[config.mk]
export PLATFORM = ihp-sg13g2
export DESIGN_NAME = ide_pio_ctrl
export DESIGN_NICKNAME = d
export VERILOG_FILES = /design/src/rtl/ide_pio_ctrl.sv
export SDC_FILE = /design/constraint.sdc
export NUM_CORES = 1
export LEC_CHECK = 0
export BUFFER_PORTS_ARGS = -buffer_cell sg13g2_buf_2
export CAP_MARGIN = 20
export CORE_UTILIZATION = 40
export CTS_BUF_LIST = sg13g2_buf_8 sg13g2_buf_16
export DETAILED_ROUTE_END_ITERATION = 12
export GPL_TIMING_DRIVEN = 0
export SKIP_CTS_REPAIR_TIMING = 1
export SLEW_MARGIN = 15
export SYNTH_ARGS = -nofsm -noshare
export SYNTH_HDL_FRONTEND = slang
export SYNTH_SLANG_ARGS = --single-unit
[constraint.sdc]
create_clock -name CLKCPU -period 2.1 [get_ports CLKCPU]
set_input_delay 0.42 -clock CLKCPU [delete_from_list [all_inputs] [get_ports CLKCPU]]
set_output_delay 0.42 -clock CLKCPU [all_outputs]
set_load 0.1 [all_outputs]
[src/rtl/ide_pio_ctrl.sv]
// ---------------------------------------------------------------------------
// ide_pio_ctrl
//
// IDE PIO controller for the Zorro/CPU-local IDE window. Decodes the
// configured 64K bank and serves boot ROM reads until the first write to the
// bank. After that, every access runs a timed IDE cycle:
// SETUP -> STROBE (IORDY extension) -> ACK -> RECOVER.
// DTACK_n is generated for every claimed cycle, including ROM reads.
//
// Ports
//   CLKCPU            in   CPU clock; all logic on the rising edge
//   RESET_n           in   asynchronous active-low reset
//   A_HIGH[7:0]       in   CPU A[23:16]
//   A12, A13, A14     in   CS0 / CS1 select; A14 selects the port when N_PORTS=2
//   RW_n, AS_CPU_n    in   CPU read/write and address strobe (synchronised)
//   BASE_IDE[7:0]     in   autoconfig base A[23:16]
//   IDE_CONFIGURED_n  in   0 = bank assigned
//   FAST_MODE         in   timing set select; sampled when a cycle starts
//   IDE_IORDY         in   drive ready (synchronised); 0 extends the strobe
//   ROM_OE_n          out  boot ROM output enable
//   IDE_IOR_n/IOW_n   out  IDE strobes, shared by all ports
//   IDE_CS_n          out  {CS1,CS0} per port; port p uses bits [2p+1:2p]
//   IDE_ACCESS        out  data buffer enable for IDE cycles
//   DATA_LE           out  one-cycle read-data latch pulse
//   DTACK_n           out  CPU acknowledge
//
// Every output is a flop whose next value is decoded from the next state, so
// outputs change on the same edge the FSM enters the state that drives them.
// ---------------------------------------------------------------------------
module ide_pio_ctrl #(
  parameter int N_PORTS     = 1,
  parameter int CNT_W       = 4,
  parameter int T_SETUP     = 2,
  parameter int T_ACTIVE    = 4,
  parameter int T_RECOVER   = 3,
  parameter int T_SETUP_F   = 1,
  parameter int T_ACTIVE_F  = 2,
  parameter int T_RECOVER_F = 1,
  parameter int ROM_WAIT    = 2,
  parameter int IORDY_TO    = 15
) (
  input  logic                   CLKCPU,
  input  logic                   RESET_n,
  input  logic [7:0]             A_HIGH,
  input  logic                   A12,
  input  logic                   A13,
  input  logic                   A14,
  input  logic                   RW_n,
  input  logic                   AS_CPU_n,
  input  logic [7:0]             BASE_IDE,
  input  logic                   IDE_CONFIGURED_n,
  input  logic                   FAST_MODE,
  input  logic                   IDE_IORDY,
  output logic                   ROM_OE_n,
  output logic                   IDE_IOR_n,
  output logic                   IDE_IOW_n,
  output logic [2*N_PORTS-1:0]   IDE_CS_n,
  output logic                   IDE_ACCESS,
  output logic                   DATA_LE,
  output logic                   DTACK_n
);

  localparam int EXT_W = $clog2(IORDY_TO + 2);

  // Counter reload values: a phase of T cycles loads T-1 and ends at zero.
  localparam logic [CNT_W-1:0] SETUP_S_M1   = CNT_W'(T_SETUP - 1);
  localparam logic [CNT_W-1:0] SETUP_F_M1   = CNT_W'(T_SETUP_F - 1);
  localparam logic [CNT_W-1:0] ACTIVE_S_M1  = CNT_W'(T_ACTIVE - 1);
  localparam logic [CNT_W-1:0] ACTIVE_F_M1  = CNT_W'(T_ACTIVE_F - 1);
  localparam logic [CNT_W-1:0] RECOVER_S_M1 = CNT_W'(T_RECOVER - 1);
  localparam logic [CNT_W-1:0] RECOVER_F_M1 = CNT_W'(T_RECOVER_F - 1);
  localparam logic [CNT_W-1:0] ROM_WAIT_M1  = CNT_W'(ROM_WAIT - 1);
  localparam logic [EXT_W-1:0] EXT_MAX      = EXT_W'(IORDY_TO);

  typedef enum logic [2:0] {
    S_IDLE,
    S_ROM,
    S_SETUP,
    S_STROBE,
    S_ACK,
    S_RECOVER
  } state_e;

  state_e                 state_q, state_d;
  logic [CNT_W-1:0]       cnt_q, cnt_d;
  logic [EXT_W-1:0]       ext_q, ext_d;        // IORDY extension cycles used
  logic                   last_q, last_d;      // current STROBE cycle is the final one
  logic                   rom_mode_q, rom_mode_d;
  logic                   a12_q, a12_d;
  logic                   a13_q, a13_d;
  logic                   a14_q, a14_d;
  logic                   rd_q, rd_d;
  logic                   fast_q, fast_d;

  logic                   rom_oe_n_q, rom_oe_n_d;
  logic                   ior_n_q, ior_n_d;
  logic                   iow_n_q, iow_n_d;
  logic [2*N_PORTS-1:0]   cs_n_q, cs_n_d;
  logic                   access_q, access_d;
  logic                   data_le_q, data_le_d;
  logic                   dtack_n_q, dtack_n_d;

  logic                   hit;
  logic                   port_sel;
  logic [CNT_W-1:0]       recover_m1;

  assign hit        = !IDE_CONFIGURED_n && (A_HIGH == BASE_IDE) && !AS_CPU_n;
  assign recover_m1 = fast_q ? RECOVER_F_M1 : RECOVER_S_M1;

  always_comb begin
    // NOTE: every signal assigned in this block gets a default first, so no path can infer a latch.
    state_d    = state_q;
    cnt_d      = cnt_q;
    ext_d      = ext_q;
    last_d     = 1'b0;
    rom_mode_d = rom_mode_q;
    a12_d      = a12_q;
    a13_d      = a13_q;
    a14_d      = a14_q;
    rd_d       = rd_q;
    fast_d     = fast_q;

    case (state_q)
      S_IDLE: begin
        if (hit) begin
          if (rom_mode_q && RW_n) begin
            state_d = S_ROM;
            cnt_d   = ROM_WAIT_M1;
          end else begin
            state_d = S_SETUP;
            a12_d   = A12;
            a13_d   = A13;
            a14_d   = A14;
            rd_d    = RW_n;
            fast_d  = FAST_MODE;
            cnt_d   = FAST_MODE ? SETUP_F_M1 : SETUP_S_M1;
            if (!RW_n) begin
              rom_mode_d = 1'b0;
            end
          end
        end
      end

      S_ROM: begin
        if (AS_CPU_n) begin
          state_d = S_IDLE;
        end else if (cnt_q != '0) begin
          cnt_d = cnt_q - 1'b1;
        end
      end

      S_SETUP: begin
        if (AS_CPU_n) begin
          state_d = S_RECOVER;
          cnt_d   = recover_m1;
        end else if (cnt_q == '0) begin
          state_d = S_STROBE;
          cnt_d   = fast_q ? ACTIVE_F_M1 : ACTIVE_S_M1;
          ext_d   = '0;
        end else begin
          cnt_d = cnt_q - 1'b1;
        end
      end

      S_STROBE: begin
        if (AS_CPU_n) begin
          state_d = S_RECOVER;
          cnt_d   = recover_m1;
        end else if (last_q) begin
          state_d = S_ACK;
        end else if (cnt_q != '0) begin
          cnt_d = cnt_q - 1'b1;
        end
      end

      S_ACK: begin
        if (AS_CPU_n) begin
          state_d = S_RECOVER;
          cnt_d   = recover_m1;
        end
      end

      S_RECOVER: begin
        if (cnt_q == '0) begin
          state_d = S_IDLE;
        end else begin
          cnt_d = cnt_q - 1'b1;
        end
      end

      default: state_d = S_IDLE;
    endcase

    // IORDY is judged on the edge that opens each strobe cycle at or past the
    // nominal end, so the final cycle is known when it starts and DATA_LE can
    // be registered into it. The extension count saturates at IORDY_TO.
    if (state_d == S_STROBE && cnt_d == '0) begin
      if (IDE_IORDY || ext_d == EXT_MAX) begin
        last_d = 1'b1;
      end else begin
        ext_d = ext_d + 1'b1;
      end
    end

    rom_oe_n_d = (state_d != S_ROM);
    ior_n_d    = !((state_d == S_STROBE) && rd_d);
    iow_n_d    = !((state_d == S_STROBE) && !rd_d);
    access_d   = (state_d == S_SETUP) || (state_d == S_STROBE) || (state_d == S_ACK);
    data_le_d  = (state_d == S_STROBE) && last_d && rd_d;
    dtack_n_d  = !((state_d == S_ACK) ||
                   ((state_d == S_ROM) && (state_q == S_ROM) && (cnt_q == '0)));

    // A14 only picks a port when two are present; unused CS bits stay high.
    port_sel = (N_PORTS == 2) && a14_d;
    cs_n_d   = '1;
    if (access_d) begin
      for (int p = 0; p < N_PORTS; p++) begin
        if (p == int'(port_sel)) begin
          cs_n_d[2*p]   = !a12_d;
          cs_n_d[2*p+1] = !a13_d;
        end
      end
    end
  end

  // NOTE: all state and output flops use non-blocking assignments so every flop samples pre-edge values.
  always_ff @(posedge CLKCPU or negedge RESET_n) begin
    if (!RESET_n) begin
      state_q    <= S_IDLE;
      cnt_q      <= '0;
      ext_q      <= '0;
      last_q     <= 1'b0;
      rom_mode_q <= 1'b1;
      a12_q      <= 1'b0;
      a13_q      <= 1'b0;
      a14_q      <= 1'b0;
      rd_q       <= 1'b1;
      fast_q     <= 1'b0;
      rom_oe_n_q <= 1'b1;
      ior_n_q    <= 1'b1;
      iow_n_q    <= 1'b1;
      cs_n_q     <= '1;
      access_q   <= 1'b0;
      data_le_q  <= 1'b0;
      dtack_n_q  <= 1'b1;
    end else begin
      state_q    <= state_d;
      cnt_q      <= cnt_d;
      ext_q      <= ext_d;
      last_q     <= last_d;
      rom_mode_q <= rom_mode_d;
      a12_q      <= a12_d;
      a13_q      <= a13_d;
      a14_q      <= a14_d;
      rd_q       <= rd_d;
      fast_q     <= fast_d;
      rom_oe_n_q <= rom_oe_n_d;
      ior_n_q    <= ior_n_d;
      iow_n_q    <= iow_n_d;
      cs_n_q     <= cs_n_d;
      access_q   <= access_d;
      data_le_q  <= data_le_d;
      dtack_n_q  <= dtack_n_d;
    end
  end

  assign ROM_OE_n   = rom_oe_n_q;
  assign IDE_IOR_n  = ior_n_q;
  assign IDE_IOW_n  = iow_n_q;
  assign IDE_CS_n   = cs_n_q;
  assign IDE_ACCESS = access_q;
  assign DATA_LE    = data_le_q;
  assign DTACK_n    = dtack_n_q;

endmodule

==> results.md, run 1 <==
- Top cell by count, worst path: buf_2
- RSZ-0062 raised after global routing: false
- CTS H-tree lvls: 2
- Worst Path Arrival: 1.95 ns
- Root buf cell: buf_8
- Critical Path Max Stage Delay: 0.29 ns
- Reg2Reg Depth: 8
- Clk_skew: about 0.0025 ns
- Max-fanout violation count: 0
- Fmax: ~520 MHz
- First-pass GRT wire length: 8680 µm
- Initial antenna violation count: 0
- Sw frac: 24.9%
- Max Root-Sink Buffers: 2
- Combinational share of power: 23.9%
- Family with the most delay on the worst path: simple AND/OR/NAND/NOR gates
- RePlAce Congestion: 0.482
- Static Leak: roughly 220 nW
- Ys Warns: 1
- Power share of the clock group: ~22%
- Pins Over Slew Limit: 0
- Share of the synthesized area in the top cell type: 45.7%
- Max cap viols: 0
- Area Growth Syn to Fin: 17.1%
- DR vias: 1,334
- Share of cells above drive strength 1: 19.7%
- FF-to-FF Start: state_q[1]$_DFF_PN0_
- Post-layout util: approximately half
- Most frequent cells in the layout: 34 x buf_2, 26 x dfrbpq_1, 20 x inv_1
- Clock Pin Slew Worst Setup and Hold Paths: 0.03 ns
- Final Hold Vio Count: 0
- DR vias/cell: roughly 5.9
- Unique masters post-synth: 28
- First DRT Iteration DRCs: around 130
- TNS Setup: 0 ns
- Post-synthesis xor/xnor area fraction: 4.68%
- Slew margin rel.: around 86%
- Post-synthesis simple-gate area fraction: 28.4%
- ANT cells: 0
- Reg power frac: 54.5%
- Worst Setup Start Kind: input port
- Cell Pwr Density: 424 nW/µm²
- Post-layout min period: 1.93 ns
- Syn_area_per_cell: 15.4 µm²
- Fin Hold WS: between 0.2 and 0.3 ns
- Crit path buffers/inverters: 3
- Syn Nets: 207
- Reg2Reg Setup Slack: 0.23 ns
- CP max FO: 8
- I/O pin cnt: 34
- Most common cell after layout, fill and taps aside: buf_2
- Area leader, netlist: dfrbpq_1
- Routed WL: 5170 µm
- Site Rows: 21
- Die height: 118 µm
- Core Footprint: about 6600 µm²
- Crit-path slowest cell: nor4_2
- Port Buffers: 32
- Outcome: complete, no violations
- CP endpoint: ext_q[2]$_DFF_PN0_
- Vias in the first global route: ~1,400
- #FFs+latches synth: 26
- Die width: 118 µm
- Largest family of logic cells by synthesized area: simple AND/OR/NAND/NOR gates
- Final Setup Violations: 0
- Worst vdd ir: 2.49 mV
- Cells along the critical path: buf_2, buf_2, buf_1, nor2_1, o21ai_1, and3_1, nand2_1, nor4_2, nand4_1, mux2_1
- Terminus of the critical flop-to-flop path: ext_q[2]$_DFF_PN0_
- Layout net count: between 200 and 300
- Routed wire length per instance: 22.7 µm
- Worst setup startpoint: AS_CPU_n
- Total gr overflow: 0
- CP Capture Type: flop
- Mux share of post-synthesis cell area: ~2.6%
- Hpwl dp: 4180 µm
- Synth Cell Area: about 2800 µm²
- Length of the first detailed-routing pass in iterations: 4
- CTS tree: built
- CTS Buf Count: 5
- Tightest Pin Transition: between 0.3 and 0.4 ns
- CP Class: input port to flop
- Worst skew pair latency: 0.14 ns
- Worst path required time: 2.13 ns
- Critical Path Stages: 10
- # DRC: 0
- Tap Count: 0
- Power Internal: 1.04 mW
- Post-synthesis compound-gate area fraction: 12.0%
- Total GRT Usage: 5.38%
- Largest net degree at the start of global routing: 9
- Clock sink count: 26
- Final period util: 91.9%
- Worst Hold Class: flop to flop
- Cell count after synthesis: 181
- Sequential share of the synthesized area: 45.7%
- Antenna Nets Post-Route: 0
- Initial core utilization: a little over two fifths
- Die area: 14,000 µm²
- Sw power: 345 µW
- Synth top area cells: dfrbpq_1 46%, xor2_1 4.7%, nand2_1 3.9%
## Yosys cell counts, drive strengths merged
library cell / number
or4: 1
nand2: 15
a21oi: 11
mux2: 4
inv: 18
xor2: 9
a221oi: 2
nand2b: 6
nor4: 4
and4: 1
nor2b: 11
a21o: 5
and2: 6
and3: 6
or2: 2
nor3: 11
buf: 6
nor2: 12
a22oi: 3
nand3: 7
o21ai: 12
nand4: 3
dfrbpq: 26
## power groups by stage
stage / registers (mW) / clock network, mW / logic, mW
5_1_grt: 0.758 / 0.327 / 0.364
3_5_place_dp: 0.762 / 0 / 0.327
2_1_floorplan: 0.767 / 0 / 0.232
3_3_place_gp: 0.761 / 0 / 0.317
6_report: 0.755 / 0.299 / 0.331
4_1_cts: 0.755 / 0.311 / 0.329
## kinds of logic after synthesis
logic type	count (synthesis)
muxes	4
xor gates and xnor gates	9
and+or+nand+nor	85
DFF	26
AOI/OAI and AO/OA	33
buffers and inverters	24
## worst register-to-register path: stages, from the launching register on
cell	delay (ns)
dfrbpq_1	0.23
buf_4	0.13
buf_1	0.16
a221oi_1	0.20
a221oi_1	0.24
o21ai_1	0.10
nor4_2	0.34
nand4_1	0.20
mux2_1	0.16
## area by class of cell
| cell class | instances | area, µm² |
|---|---|---|
| multi-input combinational | 131 | 1330 |
| sequential | 26 | 1270 |
| clock inverter | 2 | 10.9 |
| inverter | 18 | 98.0 |
| buffer | 6 | 87.1 |
| fill | 402 | 3330 |
| timing repair buffer | 40 | 348 |
| clock buffer | 5 | 118 |
## worst min path at each step
stage / start / to / slack [ns] / cells past startpoint
floorplan: ext_q[4]$_DFF_PN0_ / ext_q[4]$_DFF_PN0_ / 0.27 / 1
global placement: ext_q[4]$_DFF_PN0_ / ext_q[4]$_DFF_PN0_ / 0.29 / 1
detailed placement: ext_q[4]$_DFF_PN0_ / ext_q[4]$_DFF_PN0_ / 0.29 / 1
CTS: ext_q[4]$_DFF_PN0_ / ext_q[4]$_DFF_PN0_ / 0.30 / 1
global route: ext_q[4]$_DFF_PN0_ / ext_q[4]$_DFF_PN0_ / 0.32 / 1
finish: ext_q[4]$_DFF_PN0_ / ext_q[4]$_DFF_PN0_ / 0.30 / 1
## per-stage QoR
step	std cells	area, µm²	setup slack (ns)	power (mW)
after global routing	228	3270	0.0642	1.45
after global placement	213	3080	0.201	1.08
after CTS	228	3270	0.208	1.39
after detailed placement	221	3140	0.0610	1.09
final	228	3270	0.171	1.39
after floorplan	181	2790	0.415	0.999
## flip-flops by register name, indices dropped and copies added (netlist names)
signal and cells:
IDE_IOW_n 1, rd_q 1, a12_q 1, cnt_q 4, state_q 3, IDE_IOR_n 1, ROM_OE_n 1, DATA_LE 1
DTACK_n 1, ext_q 5, rom_mode_q 1, last_q 1, IDE_CS_n 2, IDE_ACCESS 1, fast_q 1, a13_q 1
## per-layer routing
metal	global-route usage [%]	share of wire, %	wire, µm
Metal2	13.9	56	2920
Metal3	8.25	42	2150
Metal4	0.102	2.0	102
Metal5	0	0	0
(Power assumes the default switching activity.)
==> run 2, diff against run 1 <==
==> constraint.sdc (replaced) <==
create_clock -name CLKCPU -period 2 [get_ports CLKCPU]
set_input_delay 0.4 -clock CLKCPU [delete_from_list [all_inputs] [get_ports CLKCPU]]
set_output_delay 0.4 -clock CLKCPU [all_outputs]
set_load 0.1 [all_outputs]
==> run 2 against run 1 <==
- global-route usage unchanged
- flip-flop and latch count unchanged
- sequential share of layout area decreased by 0.19 points
==> results.md, run 2 (synthesized netlist as in run 1, its figures left out) <==
- Outcome: complete, no violations
- Post-layout util: 49.8%
- Die area: 14,000 µm²
- Top Layer Used: Metal4
- ANT cells: 0
- RePlAce Congestion: 0.482
- Fill count: 402
- First-pass GRT wire length: 8680 µm
- Family with the most delay on the worst path: simple AND/OR/NAND/NOR gates
- Max cap viols: 0
- Post-layout min period: between 1.5 and 2 ns
- Largest net degree at the start of global routing: 9
- Worst Path Arrival: ~1.9 ns
- Storage cell area: 1270 µm²
- Tap Count: 0
- Wire length on Metal2: 2890 µm
- Final Setup Violations: 0
- Biggest registers after layout: ext_q (5), cnt_q (4), state_q (3)
- Static Leak: around 220 nW
- Crit-path slowest cell: and3_1
- Routed WL: 5180 µm
- Most common cell after layout, fill and taps aside: buf_2
- Most frequent cells in the layout: 35 x buf_2, 26 x dfrbpq_1, 20 x inv_1
- Critical Path Max Stage Delay: 0.18 ns
- Total GRT Usage: 5.38%
- Final worst slack: 0.150 ns
- Worst Hold Class: flop to flop
- Cells along the critical path: buf_2, buf_2, buf_1, nor2_1, o21ai_1, and3_1, nand2_1, nor4_2, buf_2, nand4_1, mux2_1
- Site Rows: 21
- Initial antenna violation count: 0
- Crit path buffers/inverters: 4
- Routed wire length per instance: around 23 µm
- Fmax: 541 MHz
- RSZ-0062 raised after global routing: false
- Top cell by count, worst path: buf_2
- Worst vdd ir: 2.62 mV
- DR WL Metal4: between 100 and 150 µm
- DR vias/cell: 5.79
- Root buf cell: buf_8
- Antenna Nets Post-Route: 0
- Clock sink count: 26
- Final period util: between 90% and 100%
- Max-fanout violation count: 0
- Worst Setup Start Kind: input port
- Pins Over Slew Limit: 0
- Core Footprint: 6590 µm²
- Final Hold Vio Count: 0
- Multi-input logic area: 1330 µm²
- CTS tree: built
- Length of the first detailed-routing pass in iterations: 4
- Post-place setup slack: -0.0190 ns
- DR vias: roughly 1,300
- Cell Pwr Density: 442 nW/µm²
- First DRT Iteration DRCs: roughly 120
- CTS H-tree lvls: 2
- CP Class: input port to flop
- Tightest Pin Transition: 0.343 ns
- Final std cell area, no fill: between 3000 and 4000 µm²
- I/O pin cnt: 34
- Clk_skew: between 0.002 and 0.0025 ns
- CTS Buf Count: 5
- Hpwl dp: 4180 µm
- Largest Register: ext_q
- Area Growth Syn to Fin: 17.7%
- Routed Metal3 length: between 2000 and 2500 µm
- Worst skew pair latency: 0.14 ns
- Die height: between 100 and 150 µm
- Clock Pin Slew Worst Setup and Hold Paths: 0.03 ns
- Slew margin rel.: 86.3%
- CP max FO: 8
- Die width: 118 µm
- Share of cells above drive strength 1: about a fifth
- Layout net count: between 200 and 300
- Total gr overflow: 0
- Max Root-Sink Buffers: 2
- Worst path required time: 2.02 ns
- # DRC: 0
- Max reg flops: 5
- Initial core utilization: 42.3%
- Port Buffers: 32
- Vias in the first global route: 1,393
- Post-placement cell area: 3140 µm²
- CP Capture Type: flop
-- run 2: changes by cell type in the layout (fill, tap and decap cells not counted), sizes merged --
cell  before  now
buf       51   53
-- run 2: worst paths after layout --
path,startpoint,cells past startpoint,endpoint,slack (ns)
min in group asynchronous,RESET_n,2,cnt_q[3]$_DFF_PN0_,0.58
min,ext_q[4]$_DFF_PN0_,1,ext_q[4]$_DFF_PN0_,0.30
min reg2reg,ext_q[4]$_DFF_PN0_,1,ext_q[4]$_DFF_PN0_,0.30
max in group asynchronous,RESET_n,4,rom_mode_q$_DFFE_PN1P_,0.88
max reg2reg,state_q[1]$_DFF_PN0_,9,ext_q[2]$_DFF_PN0_,0.25
max,AS_CPU_n,11,ext_q[2]$_DFF_PN0_,0.15
-- run 2: layer usage --
layer | track usage, % | vias to the layer above
Metal1 | - | 735
Metal2 | 13.9 | 578
Metal3 | 8.25 | 19
Metal4 | 0.102 | 0
Metal5 | 0 | -
-- run 2: final cells by class --
type / instances / area share, %
clock inverter: 2 / 0.332
inverter: 18 / 2.99
buffer: 6 / 2.65
multi-input combinational: 131 / 40.5
clock buffer: 5 / 3.59
sequential: 26 / 38.8
timing repair buffer: 42 / 11.1
-- run 2: worst register-to-register path: cells and delay by family (launching register included) --
family / cells / stage delay (ns)
and+or+nand+nor: 2 / 0.28
DFF: 1 / 0.23
AOI/OAI and AO/OA: 3 / 0.55
muxes: 1 / 0.16
buffers and inverters: 3 / 0.43
-- run 2: per-stage QoR --
step	instances	hold slack (ns)	power (mW)	setup TNS, ns
after global placement	213	0.290	1.13	0
after CTS	228	0.297	1.46	0
after global routing	230	0.318	1.52	0
after floorplan	181	0.270	1.05	0
after detailed placement	221	0.288	1.14	-0.0190
final	230	0.297	1.45	0
-- run 2: power breakdown --
group          internal (mW)  total [mW]  switching (mW)
clock                  0.188       0.313           0.125
combinational          0.136       0.345           0.209
sequential             0.768       0.793          0.0245
total                   1.09        1.45           0.359
